<file path="src/rtl/mips_pkg.sv">
// Shared MIPS core types and constants: reset defaults, opcodes, IF/ID register layout.
package mips_pkg;

  localparam logic [31:0] RESET_PC_DEF = 32'h0000_0000;
  localparam logic [31:0] NOP_WORD_DEF = 32'h0000_0000;  // sll $0,$0,0

  localparam logic [5:0] OP_RTYPE = 6'b000000;
  localparam logic [5:0] OP_LW    = 6'b100011;
  localparam logic [5:0] OP_SW    = 6'b101011;
  localparam logic [5:0] OP_BEQ   = 6'b000100;
  localparam logic [5:0] OP_ADDI  = 6'b001000;
  localparam logic [5:0] OP_J     = 6'b000010;

  typedef struct packed {
    logic [31:0] instr;
    logic [31:0] pcplus4;
    logic        valid;
  } if_id_t;

endpackage

</file>
<file path="src/rtl/fetch_stage_if.sv">
// Fetch-stage bundle: instruction memory port, hazard/redirect controls, IF/ID outputs.
interface fetch_stage_if;
  logic [31:0] imem_addr;
  logic [31:0] imem_rdata;
  logic        stall;
  logic        flush;
  logic        redirect;
  logic [31:0] redirect_pc;
  logic [31:0] pc_f;
  logic [31:0] instr_d;
  logic [31:0] pcplus4_d;
  logic        valid_d;
  logic        misalign_err;
  logic [31:0] fetch_count;

  modport master (
    output imem_addr, pc_f, instr_d, pcplus4_d, valid_d, misalign_err, fetch_count,
    input  imem_rdata, stall, flush, redirect, redirect_pc
  );

  modport slave (
    input  imem_addr, pc_f, instr_d, pcplus4_d, valid_d, misalign_err, fetch_count,
    output imem_rdata, stall, flush, redirect, redirect_pc
  );
endinterface

</file>
<file path="src/rtl/if_id_reg.sv">
// IF/ID pipeline register: flush loads a bubble, stall holds, otherwise captures d_i.
module if_id_reg
  import mips_pkg::*;
#(
  parameter logic [31:0] NOP_WORD = NOP_WORD_DEF
) (
  input  logic   clk,
  input  logic   rst_n,
  input  logic   stall_i,
  input  logic   flush_i,
  input  if_id_t d_i,
  output if_id_t q_o
);

  if_id_t bubble;
  if_id_t ifid_q;
  if_id_t ifid_d;

  assign bubble = '{instr: NOP_WORD, pcplus4: 32'h0, valid: 1'b0};

  // Flush outranks stall so a squashed slot never survives a hold.
  always_comb begin
    ifid_d = d_i;
    if (flush_i)      ifid_d = bubble;
    else if (stall_i) ifid_d = ifid_q;
  end

  always_ff @(posedge clk or negedge rst_n) begin
    if (!rst_n) ifid_q <= bubble;
    else        ifid_q <= ifid_d;
  end

  assign q_o = ifid_q;

endmodule

</file>
<file path="src/rtl/fetch_stage.sv">
// Instruction fetch: PC register with redirect/stall, IF/ID register, misalign flag and fetch counter.
module fetch_stage
  import mips_pkg::*;
#(
  parameter logic [31:0] RESET_PC = RESET_PC_DEF,
  parameter logic [31:0] NOP_WORD = NOP_WORD_DEF
) (
  input  logic          clk,
  input  logic          reset_n,
  fetch_stage_if.master bus
);

  logic [31:0] pc_q, pc_d;
  logic [31:0] cnt_q, cnt_d;
  logic        err_q, err_d;
  logic [31:0] pc_plus4;
  logic        squash;
  logic        load;
  if_id_t      ifid_in;
  if_id_t      ifid_out;

  assign pc_plus4 = pc_q + 32'd4;
  // A redirect means the word currently in fetch is wrong-path.
  assign squash   = bus.flush | bus.redirect;
  assign load     = !squash && !bus.stall;

  always_comb begin
    pc_d = pc_plus4;
    if (bus.redirect)   pc_d = {bus.redirect_pc[31:2], 2'b00};
    else if (bus.stall) pc_d = pc_q;
  end

  assign err_d = err_q | (bus.redirect & (|bus.redirect_pc[1:0]));
  assign cnt_d = cnt_q + 32'(load);

  always_ff @(posedge clk or negedge reset_n) begin
    if (!reset_n) begin
      pc_q  <= RESET_PC;
      cnt_q <= 32'h0;
      err_q <= 1'b0;
    end else begin
      pc_q  <= pc_d;
      cnt_q <= cnt_d;
      err_q <= err_d;
    end
  end

  assign ifid_in = '{instr: bus.imem_rdata, pcplus4: pc_plus4, valid: 1'b1};

  if_id_reg #(.NOP_WORD(NOP_WORD)) u_if_id (
    .clk     (clk),
    .rst_n   (reset_n),
    .stall_i (bus.stall),
    .flush_i (squash),
    .d_i     (ifid_in),
    .q_o     (ifid_out)
  );

  assign bus.imem_addr    = pc_q;
  assign bus.pc_f         = pc_q;
  assign bus.instr_d      = ifid_out.instr;
  assign bus.pcplus4_d    = ifid_out.pcplus4;
  assign bus.valid_d      = ifid_out.valid;
  assign bus.misalign_err = err_q;
  assign bus.fetch_count  = cnt_q;

endmodule
</file>
<file path="src/flat_wrapper.sv">
// flat-port wrapper written by rule: the top's interface ports become plain ports
module fetch_stage_flat import mips_pkg::*;
#(
  parameter logic [31:0] RESET_PC = RESET_PC_DEF,
  parameter logic [31:0] NOP_WORD = NOP_WORD_DEF
)
  (clk, reset_n, bus_imem_addr, bus_pc_f, bus_instr_d, bus_pcplus4_d, bus_valid_d, bus_misalign_err, bus_fetch_count, bus_imem_rdata, bus_stall, bus_flush, bus_redirect, bus_redirect_pc);
  fetch_stage_if bus_i ();
  input  logic clk;
  input  logic reset_n;
  output wire logic [$bits(bus_i.imem_addr)-1:0] bus_imem_addr;
  output wire logic [$bits(bus_i.pc_f)-1:0] bus_pc_f;
  output wire logic [$bits(bus_i.instr_d)-1:0] bus_instr_d;
  output wire logic [$bits(bus_i.pcplus4_d)-1:0] bus_pcplus4_d;
  output wire logic [$bits(bus_i.valid_d)-1:0] bus_valid_d;
  output wire logic [$bits(bus_i.misalign_err)-1:0] bus_misalign_err;
  output wire logic [$bits(bus_i.fetch_count)-1:0] bus_fetch_count;
  input wire logic [$bits(bus_i.imem_rdata)-1:0] bus_imem_rdata;
  input wire logic [$bits(bus_i.stall)-1:0] bus_stall;
  input wire logic [$bits(bus_i.flush)-1:0] bus_flush;
  input wire logic [$bits(bus_i.redirect)-1:0] bus_redirect;
  input wire logic [$bits(bus_i.redirect_pc)-1:0] bus_redirect_pc;
  assign bus_imem_addr = bus_i.imem_addr;
  assign bus_pc_f = bus_i.pc_f;
  assign bus_instr_d = bus_i.instr_d;
  assign bus_pcplus4_d = bus_i.pcplus4_d;
  assign bus_valid_d = bus_i.valid_d;
  assign bus_misalign_err = bus_i.misalign_err;
  assign bus_fetch_count = bus_i.fetch_count;
  assign bus_i.imem_rdata = bus_imem_rdata;
  assign bus_i.stall = bus_stall;
  assign bus_i.flush = bus_flush;
  assign bus_i.redirect = bus_redirect;
  assign bus_i.redirect_pc = bus_redirect_pc;
  fetch_stage #(.RESET_PC(RESET_PC), .NOP_WORD(NOP_WORD)) u_core (.clk(clk), .reset_n(reset_n), .bus(bus_i));
endmodule
</file>
<file path="config.mk">
export PLATFORM = ihp-sg13g2
export DESIGN_NAME = fetch_stage_flat
export DESIGN_NICKNAME = d
export VERILOG_FILES = /design/src/rtl/mips_pkg.sv /design/src/rtl/fetch_stage_if.sv /design/src/rtl/if_id_reg.sv /design/src/rtl/fetch_stage.sv /design/src/flat_wrapper.sv
export SDC_FILE = /design/constraint.sdc
export NUM_CORES = 1
export LEC_CHECK = 0
export BUFFER_PORTS_ARGS = -buffer_cell sg13g2_buf_2
export CORE_ASPECT_RATIO = 0.75
export CORE_MARGIN = 17
export CORE_UTILIZATION = 52
export CTS_CLUSTER_SIZE = 8
export DETAILED_ROUTE_END_ITERATION = 12
export PLACE_DENSITY = 0.82
export SLEW_MARGIN = 10
export SYNTH_ARGS = -nofsm -noshare
export SYNTH_HDL_FRONTEND = slang
export SYNTH_SLANG_ARGS = --single-unit
</file>
<file path="constraint.sdc">
create_clock -name clk -period 1.9 [get_ports clk]
set_input_delay 0.38 -clock clk [delete_from_list [all_inputs] [get_ports clk]]
set_output_delay 0.38 -clock clk [all_outputs]
set_load 0.02 [all_outputs]
</file>
==> results of run 1 <==
==> cell usage after synthesis, types with 3 or more instances <==
library cell,instances
dfrbpq_1,126
nand2_1,112
buf_1,74
a21oi_1,52
o21ai_1,49
xnor2_1,45
nand3_1,36
xor2_1,35
nor2_1,28
nand4_1,26
and2_1,12
nor3_1,12
inv_1,11
buf_4,10
buf_2,9
and3_1,8
and4_1,7
nor4_1,7
nand2b_1,6
nor2b_1,6
nor3_2,5
mux2_1,4
or2_1,3
==> placed cells by master, fill, tap and decap left out <==
cell type / count
buf_2: 226
dfrbpq_1: 126
nand2_1: 112
buf_1: 89
a21oi_1: 52
o21ai_1: 49
xnor2_1: 45
nand3_1: 36
xor2_1: 35
buf_8: 33
nor2_1: 28
nand4_1: 26
buf_16: 16
inv_1: 13
and2_1: 12
nor3_1: 12
and3_1: 8
and4_1: 7
nor4_1: 7
nand2b_1: 6
nor2b_1: 6
tielo: 6
nor3_2: 5
mux2_1: 4
or2_1: 3
or3_1: 2
nor2_2: 2
or4_1: 2
nand3b_1: 2
nor4_2: 1
buf_4: 1
==> sequential cells by signal (all words and copies together), names as in the netlist <==
register                 count
u_core.bus.fetch_count      32
u_core.bus.imem_addr        30
u_core.bus.misalign_err      1
u_core.u_if_id.q_o          63
==> power groups by stage <==
| stage | Combinational (mW) | Sequential [mW] | Clock (mW) |
|---|---|---|---|
| floorplan | 0.313 | 3.96 | 0 |
| global placement | 0.649 | 3.91 | 0 |
| detailed placement | 0.657 | 3.91 | 0 |
| CTS | 0.664 | 3.89 | 3.50 |
| global route | 0.716 | 3.91 | 3.64 |
| finish | 0.663 | 3.89 | 3.48 |
==> cell families after synthesis <==
family                 after synthesis  synth area share, %
AO/OA/AOI/OAI                      101                7.855
XOR/XNOR                            80                9.955
buffers and inverters              106                7.466
flip-flops                         126                52.92
multiplexers                         4               0.6222
other                                1              0.06222
AND/OR/NAND/NOR                    277                21.12
==> per-stage QoR <==
| step | total power [mW] | setup slack [ns] | instances | hold slack [ns] | area [µm²] |
|---|---|---|---|---|---|
| floorplan | 4.268 | 0.4832 | 700 | 0.3202 | 11700 |
| global placement | 4.556 | 0.3408 | 921 | 0.2740 | 13600 |
| detailed placement | 4.569 | 0.3019 | 921 | 0.2803 | 13600 |
| CTS | 8.053 | 0.3424 | 972 | 0.1578 | 15120 |
| global route | 8.263 | 0.2041 | 972 | 0.1548 | 15120 |
| finish | 8.035 | 0.3205 | 972 | 0.1790 | 15120 |
==> routing by layer <==
metal   vias to the layer above  track usage (%)  wire, µm  part of all wire [%]
Metal1                     2940                -         -                     -
Metal2                     2625            25.01     13630                    51
Metal3                      104            17.43     12660                    47
Metal4                        4          0.01327       476                   1.8
Metal5                        -                0        87                  0.32
==> worst reg2reg max path, stage delays in order, from the launching register on <==
cell and delay, ns:
dfrbpq_1 0.27, nand3_1 0.23, nor4_1 0.33, buf_2 0.22, nand4_1 0.17, xor2_1 0.13
o21ai_1 0.09
==> worst max-delay path by stage <==
stage / slack [ns] / end / cells after the start
floorplan: 0.48 / u_core.u_if_id.q_o[31] / 9
detailed placement: 0.30 / u_core.bus.fetch_count[27] / 6
global placement: 0.34 / u_core.bus.fetch_count[27] / 6
CTS: 0.34 / u_core.bus.imem_addr[19] / 6
finish: 0.32 / u_core.bus.imem_addr[19] / 6
global route: 0.20 / u_core.bus.imem_addr[29] / 7
==> area by class of cell <==
type | count | area [µm²] | share of cell area [%]
inverter | 11 | 59.88 | 0.3961
clock inverter | 2 | 10.89 | 0.07202
multi-input combinational | 462 | 4614 | 30.52
sequential | 126 | 6173 | 40.84
timing repair buffer | 316 | 2711 | 17.93
clock buffer | 49 | 1504 | 9.951
tie | 6 | 43.55 | 0.2881
==> impl_metrics.env, run 1 <==
export IMPL_outcome="complete, but fails checks"
export IMPL_violations="fanout limit"
export IMPL_p_clk_share_pct=43.3
export IMPL_drive_gt1_share_pct=29.22
export IMPL_dr_pass1_iters=4
export IMPL_cp_arrival_ns=1.81
export IMPL_final_util_pct=70.32
export IMPL_setup_viol=0
export IMPL_cp_slowest_cell="nor4_1"
export IMPL_timing_reg2reg_setup_slack_ns=0.32
export IMPL_synth_area_um2=11660
export IMPL_cts_root_buf="buf_8"
export IMPL_cts_sinks=126
export IMPL_drt_iter0_drc=296
export IMPL_rsz0062_at_grt="false"
export IMPL_die_height_um=163.7
export IMPL_fill_cells=960
export IMPL_synthFlopType="dfrbpq_1"
export IMPL_synth_top_area_cell="dfrbpq_1"
export IMPL_start_util_pct=54.27
export IMPL_grt_pass1_wl_mm=40.51
export IMPL_final_hold_viol_count=0
export IMPL_cp_end_kind="register"
export IMPL_synth_warnings=1
export IMPL_hp_class="in -> reg"
export IMPL_clock_latency_ns=0.36
export IMPL_rr_endpoint="u_core.bus.imem_addr[19]"
export IMPL_routed_wl_mm=26.86
export IMPL_whs_path_depth=3
export IMPL_cts_tree="built"
export IMPL_pwr_share_seq_pct=48.4
export IMPL_htreeDepth=5
export IMPL_grtUsageTotal_pct=10.41
export IMPL_gp_congestion=0.5506
export IMPL_p_comb_share_pct=8.2
export IMPL_path_buf_inv=1
export IMPL_ant_nets=0
export IMPL_nWellTaps=0
export IMPL_grt_overflow_total=0
export IMPL_num_vias=5673
export IMPL_hpwl_mm=20.78
export IMPL_intPower_mw=6.523
export IMPL_fin_tns_setup_ns=0
export IMPL_diodes=0
export IMPL_postCtsSetupBuffers=0
export IMPL_cp_cell_sequence="nand3_1 > nor4_1 > buf_2 > nand4_1 > xor2_1 > o21ai_1"
export IMPL_final_max_slew_viol_count=0
export IMPL_grt_pass1_vias=5866
export IMPL_p_leak_nw=519.0
export IMPL_nets=1041
export IMPL_clock_path_buffers=3
export IMPL_antenna_found_initial=0
export IMPL_synth_cell_types=30
export IMPL_cpLargestDelayFamily="simple AND/OR/NAND/NOR gates"
export IMPL_swShare_pct=18.81
export IMPL_die_area_um2=33880
export IMPL_die_w_um=206.9
export IMPL_clk_pin_slew_ns=0.02
export IMPL_total_switching_power_mw=1.511
export IMPL_yosys_area_top_type_share_pct=52.92
export IMPL_path_max_fanout=8
export IMPL_ys_top_cells_by_area="dfrbpq_1 (53%), nand2_1 (7.0%), xnor2_1 (5.6%)"
export IMPL_postSynthAreaPerCell_um2=16.78
export IMPL_hp_start="bus_redirect_pc[20]"
export IMPL_worstReg2RegStart="u_core.bus.imem_addr[6]"
export IMPL_core_um2=21500
export IMPL_synth_seq_cells=126
export IMPL_grt_max_degree=17
export IMPL_startpoint="u_core.bus.imem_addr[6]"
export IMPL_io_buffer_count=224
export IMPL_post_route_period_util_pct=83.13
export IMPL_fp_row_count=33
export IMPL_yosysSeqAreaShare_pct=52.92
export IMPL_required_ns=2.13
export IMPL_worstMarginPinSlew_ns=0.3349
export IMPL_fin_skew_ns=0.004664
export IMPL_route_detailed_drc=0
export IMPL_io_pins=231
export IMPL_period_needed_ns=1.580
export IMPL_ctsResizeCount=0
export IMPL_vias_per_cell=5.836
export IMPL_drv_fanout=1
export IMPL_synth_cells=695
export IMPL_rr_worst_depth=6
export IMPL_power_density_nw_per_um2=531.6
export IMPL_numCtsBuffers=49
export IMPL_max_cap_violations=0
export IMPL_min_to="u_core.bus.imem_addr[20]"
export IMPL_clock_fmax_mhz=633.1
export IMPL_syn_to_final_growth_pct=29.58
export IMPL_start_kind="register"
export IMPL_vdd_drop_max_v=0.004649
export IMPL_worstSetupPathType="reg -> reg"
export IMPL_slew_headroom_pct=86.64
export IMPL_cts_hold_buf=0
export IMPL_wl_per_cell_um=27.63
export IMPL_critPathMaxStageDelay_ns=0.33
No activity file was read; power rests on OpenSTA's default activity.
==> run 2, diff against run 1 <==
- ABC_AREA: default -> 1
- CORE_UTILIZATION: 52 -> 50
- PLACE_DENSITY: 0.82 -> 0.81
- clock period: 1.9 -> 1.7 ns (I/O delays scaled with it)
==> run 2 against run 1 <==
Against the previous run:
- the run ends with fanout limit, setup timing unresolved
- critical endpoint is now u_core.u_if_id.q_o[32]
- final cell count grew 0.21%
- total power increased by 12%
- critical path depth increased by 10
- highest routed layer is now Metal4
- first-iteration DRC count rose by 22%
- global-route usage rose by 0.81 points
- count of clock-buffer cells in the layout grew 1
- via count down 2.9%
==> impl_metrics.env, run 2 <==
export IMPL_nets=1042
export IMPL_final_max_slew_viol_count=0
export IMPL_power_density_nw_per_um2=610.0
export IMPL_cp_slowest_cell="nand4_1"
export IMPL_clock_latency_ns=0.36
export IMPL_yosys_area_top_type_share_pct=59.74
export IMPL_setup_viol=41
export IMPL_synth_warnings=1
export IMPL_cts_sinks=126
export IMPL_cts_root_buf="buf_8"
export IMPL_synth_cells=608
export IMPL_swShare_pct=18.84
export IMPL_grtUsageTotal_pct=11.22
export IMPL_p_leak_nw=455.0
export IMPL_period_needed_ns=2.237
export IMPL_grt_max_degree=17
export IMPL_cts_hold_buf=0
export IMPL_synthFlopType="dfrbpq_1"
export IMPL_fin_tns_setup_ns=-12.10
export IMPL_cpLargestDelayFamily="simple AND/OR/NAND/NOR gates"
export IMPL_p_comb_share_pct=9.1
export IMPL_hpwl_mm=19.98
export IMPL_core_um2=20030
export IMPL_critPathMaxStageDelay_ns=0.18
export IMPL_io_pins=231
export IMPL_num_vias=5510
export IMPL_fp_row_count=32
export IMPL_post_route_period_util_pct=131.6
export IMPL_clock_path_buffers=3
export IMPL_route_detailed_drc=0
export IMPL_grt_overflow_total=0
export IMPL_mostFrequentLayoutCell="buf_2"
export IMPL_dr_pass1_iters=4
export IMPL_grt_pass1_wl_mm=41.24
export IMPL_violations="fanout limit, setup timing"
export IMPL_drive_gt1_share_pct=33.57
export IMPL_rsz0062_at_grt="true"
export IMPL_diodes=0
export IMPL_postSynthAreaPerCell_um2=17.00
export IMPL_synth_most_common_cell="dfrbpq_1"
export IMPL_htreeDepth=5
export IMPL_gp_congestion=0.5538
export IMPL_worstSetupPathType="reg -> reg"
export IMPL_timing_reg2reg_setup_slack_ns=-0.54
export IMPL_hp_class="in -> reg"
export IMPL_syn_to_final_growth_pct=43.37
export IMPL_total_switching_power_mw=1.702
export IMPL_vdd_drop_max_v=0.01307
export IMPL_die_w_um=200.0
export IMPL_synth_cell_types=26
export IMPL_outcome="complete, but fails checks"
export IMPL_cp_cell_sequence="nand3_1 > nor3_2 > nand4_1 > buf_2 > nor3_2 > nand4_1 > nor3_2 > nand4_1 > nor3_2 > nand4_1 > nor3_2 > buf_1 > nand4_1 > nand2_1 > nand3_1 > nand2_1"
export IMPL_cts_tree="built"
export IMPL_final_hold_viol_count=0
export IMPL_max_cap_violations=0
export IMPL_hold_slack_ns=0.1412
export IMPL_die_area_um2=31700
export IMPL_clk_pin_slew_ns=0.02
export IMPL_fin_cells=974
export IMPL_fill_cells=854
export IMPL_cp_arrival_ns=2.48
export IMPL_numCtsBuffers=49
export IMPL_yosysSeqAreaShare_pct=59.74
export IMPL_post_dp_cell_area_um2=12840
export IMPL_start_kind="register"
export IMPL_required_ns=1.95
export IMPL_drt_iter0_drc=362
export IMPL_grt_pass1_vias=5800
export IMPL_ant_nets=0
export IMPL_pwr_share_seq_pct=47.6
export IMPL_intPower_mw=7.334
export IMPL_dp_cells=892
export IMPL_start_util_pct=51.59
export IMPL_cp_end_kind="register"
export IMPL_io_buffer_count=224
export IMPL_fin_skew_ns=0.005804
export IMPL_die_height_um=158.5
export IMPL_path_max_fanout=4
export IMPL_drv_fanout=1
export IMPL_final_util_pct=73.96
export IMPL_path_buf_inv=2
export IMPL_p_clk_share_pct=43.3
export IMPL_largest_reg_flops=63
export IMPL_antenna_found_initial=0
export IMPL_vias_per_cell=5.657
export IMPL_worstMarginPinSlew_ns=0.2551
export IMPL_wl_per_cell_um=27.59
export IMPL_layout_setup_ws_ns=-0.5367
export IMPL_synth_commonest_cells="dfrbpq_1 (126), nand2_1 (111), o21ai_1 (78)"
export IMPL_routed_wl_mm=26.88
export IMPL_synth_top_area_cell="dfrbpq_1"
export IMPL_finish_instance_area_um2=14810
export IMPL_synth_area_um2=10330
export IMPL_nWellTaps=0
export IMPL_clock_fmax_mhz=447.1
export IMPL_ys_top_cells_by_area="dfrbpq_1 (60%), nand2_1 (7.8%), o21ai_1 (6.8%)"
export IMPL_final_cell_mix="buf_2 (231), buf_1 (130), dfrbpq_1 (124)"
export IMPL_synth_seq_cells=126
export IMPL_slew_headroom_pct=89.83
[run 2: cell types whose count changed in the layout (fill, tap and decap cells not counted), sizes merged, moves of 7 or more]
cell   before  now
buf       365  419
nor4        8    0
xor2       35   13
and4        7    0
a22oi       0   17
a21oi      52   16
nor2       30   16
nor3       17   10
inv        13   71
nand4      26    8
o21ai      49   78
and2       12    2
xnor2      45   26
[run 2: power groups by stage]
stage	clock [mW]	combinational, mW	sequential (mW)
after floorplan	0	0.281	4.44
after global placement	0	0.774	4.32
after detailed placement	0	0.793	4.33
after CTS	3.92	0.817	4.30
after global routing	4.10	0.890	4.32
final	3.91	0.821	4.30
[run 2: metal layers]
layer | vias to the layer above | wire (µm) | track usage (%)
Metal1 | 2772 | - | -
Metal2 | 2594 | 14510 | 28.99
Metal3 | 144 | 11450 | 16.71
Metal4 | 0 | 915 | 0.4100
Metal5 | - | 0 | 0
[run 2: kinds of logic after synthesis]
| family | count (synthesis) | synth area share [%] |
|---|---|---|
| compound gates | 112 | 10.16 |
| xor+xnor | 39 | 5.479 |
| buf+inv | 129 | 8.218 |
| flops | 126 | 59.74 |
| other cells | 1 | 0.07024 |
| simple gates | 201 | 16.33 |
[run 2: path summary, 6_finish.rpt]
path | start | to | cells after the start
max in group asynchronous | reset_n | u_core.u_if_id.q_o[14] | 3
min in group asynchronous | reset_n | u_core.u_if_id.q_o[49] | 2
worst min register to register | u_core.bus.fetch_count[31] | u_core.bus.fetch_count[31] | 1
worst max register to register | u_core.bus.imem_addr[3] | u_core.u_if_id.q_o[32] | 16
worst max-delay path | u_core.bus.imem_addr[3] | u_core.u_if_id.q_o[32] | 16
worst min-delay path | bus_imem_rdata[19] | u_core.u_if_id.q_o[52] | 3
[run 2: metrics by stage]
step,power (mW),setup WS (ns)
after floorplan,4.719,-1.011
after global placement,5.096,-0.6007
after detailed placement,5.120,-0.6617
after CTS,9.035,-0.4204
after global routing,9.306,-0.7634
final,9.036,-0.5367
[run 2: timing repair]
item                                    4_1_cts  5_1_grt
resized for setup                            26       18
endpoints found under the setup margin       40       48
setup buffers                               134       12
pin swaps                                    18       24
hold endpoints to repair                      0        0
[run 2: final cells by class]
cell class                      instances  area (µm²)  share of cell area [%]
Clock buffer                           50        1511                   10.20
Timing Repair Buffer                  369        3270                   22.07
Tie cell                                6       43.55                  0.2939
Clock inverter                          2       10.89                 0.07348
Inverter                               69       402.8                   2.719
Multi-Input combinational cell        352        3400                   22.95
Sequential cell                       126        6176                   41.69
[run 2: worst register-to-register path, stage by stage (launching register included)]
cell      delay [ns]
dfrbpq_1        0.17
nand3_1         0.12
nor3_2          0.12
nand4_1         0.15
buf_2           0.12
nor3_2          0.10
nand4_1         0.16
nor3_2          0.17
nand4_1         0.18
nor3_2          0.11
nand4_1         0.16
nor3_2          0.17
buf_1           0.11
nand4_1         0.08
nand2_1         0.07
nand3_1         0.07
nand2_1         0.04
==> run 3, diff against run 2 <==
- CORE_ASPECT_RATIO: 0.75 -> 0.9
- CORE_UTILIZATION: 50 -> 52
- PLACE_DENSITY: 0.81 -> 0.83
- SYNTH_HIERARCHICAL: default -> 1
==> run 3 against run 2 <==
Against the previous run:
- the flow still finishes with violations (fanout limit, setup timing)
- clock skew is 0.00057 ns higher
- register-to-register slack improved by 0.17 ns
- core utilization down 0.20 points
- count of clock-buffer cells in the layout rose by 2
- synthesized area up 8.9%
- maximum frequency up 8.3%
- critical path depth up 2
- clock power about the same
- wire length grew 7.5%
==> impl_metrics.env, run 3 <==
export IMPL_outcome="complete, but fails checks"
export IMPL_violations="fanout limit, setup timing"
export IMPL_hpwl_mm=20.90
export IMPL_min_to="u_core/u_if_id/q_o[43]"
export IMPL_synth_seq_cells=128
export IMPL_mostFrequentLayoutCell="buf_2"
export IMPL_fin_skew_ns=0.006375
export IMPL_grtUsagemetal4_pct=0.3377
export IMPL_cp_arrival_ns=2.31
export IMPL_route_detailed_drc=0
export IMPL_ys_top_cells_by_area="dfrbpq_1 (56%), nand2_1 (10%), nand3_1 (6.1%)"
export IMPL_die_height_um=173.6
export IMPL_cp_cell_sequence="nand2_2 > nor3_2 > nand4_1 > buf_2 > nor3_2 > nand4_1 > nor3_2 > nand4_1 > buf_2 > nor3_2 > nand3_1 > nor2_2 > buf_2 > nand2_2 > xor2_1 > inv_1 > nand2_1 > nand2_1"
export IMPL_start_kind="register"
export IMPL_worstMarginPinSlew_ns=0.2813
export IMPL_cts_sinks=128
export IMPL_final_cell_mix="buf_2 (243), nand2_1 (148), buf_1 (140)"
export IMPL_yosysSeqAreaShare_pct=55.71
export IMPL_cts_root_buf="buf_8"
export IMPL_dp_slack_ns=-0.4336
export IMPL_hp_start="bus_imem_rdata[10]"
export IMPL_synth_compound_area_share_pct=6.019
export IMPL_ant_nets=0
export IMPL_synthMuxAreaShare_pct=0
export IMPL_wl_per_cell_um=27.09
export IMPL_metal3_usage_pct=17.54
export IMPL_synth_most_common_cell="nand2_1"
export IMPL_drt_iter0_drc=384
export IMPL_grt_overflow_total=0
export IMPL_die_w_um=189.1
export IMPL_drv_fanout=1
export IMPL_start_util_pct=53.52
export IMPL_fin_cells=1067
export IMPL_worstReg2RegStart="u_core/bus.imem_addr[2]"
export IMPL_grtUsageTotal_pct=11.56
export IMPL_drive_gt1_share_pct=33.46
export IMPL_routed_wl_mm=28.90
export IMPL_clock_latency_ns=0.36
export IMPL_worstSetupPathType="reg -> reg"
export IMPL_syn_to_final_growth_pct=37.81
export IMPL_grt_max_degree=17
export IMPL_synth_comb_area_leader="simple AND/OR/NAND/NOR gates"
export IMPL_die_area_um2=32820
export IMPL_timing_reg2reg_setup_slack_ns=-0.37
export IMPL_largest_reg_flops=65
export IMPL_cts_hold_buf=0
export IMPL_rr_worst_depth=18
export IMPL_layout_setup_ws_ns=-0.3651
export IMPL_final_max_slew_viol_count=0
export IMPL_grt_pass1_wl_mm=43.78
export IMPL_clock_path_buffers=3
export IMPL_rsz0062_at_grt="true"
export IMPL_nWellTaps=0
export IMPL_fill_cells=929
export IMPL_synthSimpleGateAreaFrac_pct=22.68
export IMPL_num_vias=5923
export IMPL_max_cap_violations=0
export IMPL_io_pins=231
export IMPL_cp_common_cell="nor3_2"
export IMPL_setup_viol=32
export IMPL_hp_class="in -> reg"
export IMPL_power_density_nw_per_um2=592.2
export IMPL_antenna_found_initial=0
export IMPL_cpLargestDelayFamily="simple AND/OR/NAND/NOR gates"
export IMPL_clk_pin_slew_ns=0.02
export IMPL_htreeDepth=5
export IMPL_numCtsBuffers=49
export IMPL_fp_row_count=36
export IMPL_finish_instance_area_um2=15510
export IMPL_post_route_period_util_pct=121.5
export IMPL_synth_cells=688
export IMPL_gp_congestion=0.5494
export IMPL_vdd_drop_max_v=0.02086
export IMPL_diodes=0
export IMPL_synth_top_area_cell="dfrbpq_1"
export IMPL_dr_pass1_iters=5
export IMPL_whs_path_depth=3
export IMPL_p_leak_nw=472.9
export IMPL_synth_warnings=5
export IMPL_post_dp_cell_area_um2=13600
export IMPL_io_buffer_count=226
export IMPL_vias_per_cell=5.551
export IMPL_critPathMaxStageDelay_ns=0.19
export IMPL_cp_end_kind="register"
export IMPL_synth_commonest_cells="nand2_1 (160), dfrbpq_1 (128), inv_1 (77)"
export IMPL_rr_endpoint="u_core/u_if_id/q_o[29]"
export IMPL_synth_cell_types=26
export IMPL_yosys_area_top_type_share_pct=55.71
export IMPL_synthXorXnorAreaFrac_pct=4.901
export IMPL_synthFlopType="dfrbpq_1"
export IMPL_dp_cells=981
export IMPL_required_ns=1.94
export IMPL_cp_slowest_cell="dfrbpq_2"
export IMPL_nets=1135
export IMPL_metal2_usage_pct=29.79
export IMPL_core_um2=21030
export IMPL_grt_pass1_vias=6162
export IMPL_path_max_fanout=4
export IMPL_path_buf_inv=4
export IMPL_slew_headroom_pct=88.78
export IMPL_period_needed_ns=2.065
export IMPL_top_usage_layer="Metal2"
export IMPL_clock_fmax_mhz=484.2
export IMPL_final_hold_viol_count=0
export IMPL_synth_area_um2=11260
export IMPL_cts_tree="built"
export IMPL_postSynthAreaPerCell_um2=16.36
run 3: logic make-up after synthesis:
logic type / after synthesis
flops: 128
buf+inv: 141
simple gates: 310
other cells: 2
compound gates: 69
xor+xnor: 38
run 3: area by class of cell:
class	instances	area, µm²	share of cell area (%)
tie	7	50.80	0.3275
timing repair buffer	386	3304	21.30
sequential	128	6281	40.49
multi-input combinational	417	3915	25.24
inverter	77	435.5	2.807
clock buffer	52	1526	9.836
run 3: tightest hold or removal path, cell delays in order:
cell     delay (ns)
buf_2          0.06
nand2_1        0.04
nand2_1        0.04
run 3: routing by layer:
metal   vias up  wire length (µm)  share of wire, %
Metal1     3035                 -                 -
Metal2     2767             15920                55
Metal3      121             12130                42
Metal4        0               845               2.9
Metal5        -                 0                 0
run 3: how the worst max path moves through the flow:
stage | from | to | slack, ns | depth (start not counted)
3_3_place_gp | bus_redirect | u_core/bus.fetch_count[31] | -0.33 | 16
6_report | u_core/bus.imem_addr[2] | u_core/u_if_id/q_o[29] | -0.37 | 18
2_1_floorplan | bus_redirect | u_core/bus.fetch_count[31] | -0.71 | 16
4_1_cts | u_core/bus.imem_addr[2] | u_core/u_if_id/q_o[30] | -0.28 | 16
5_1_grt | u_core/bus.imem_addr[2] | u_core/u_if_id/q_o[30] | -0.54 | 17
3_5_place_dp | bus_redirect | u_core/bus.fetch_count[31] | -0.43 | 16
run 3: stage by stage:
| stage | total power [mW] | utilization (%) | hold WS [ns] | setup TNS, ns |
|---|---|---|---|---|
| 2_1_floorplan | 4.853 | - | 0.3197 | -14.03 |
| 3_3_place_gp | 5.218 | 64.65 | 0.2745 | -5.619 |
| 3_5_place_dp | 5.242 | 64.65 | 0.2867 | -7.794 |
| 4_1_cts | 9.163 | 73.78 | 0.1246 | -3.763 |
| 5_1_grt | 9.448 | 73.76 | 0.1148 | -12.63 |
| 6_report | 9.187 | 73.76 | 0.1430 | -7.448 |
run 3: what timing repair did:
action                                  CTS  global route
gates resized for setup                  16            27
setup buffers                            48            15
cloned                                    0             0
endpoints found under the setup margin   26            54
pin swaps                                 4            14
run 3: power by group:
group | switching, mW | internal (mW) | total, mW
clock network | 1.10 | 2.80 | 3.90
registers | 0.108 | 4.29 | 4.40
logic | 0.551 | 0.336 | 0.887
total | 1.76 | 7.43 | 9.19
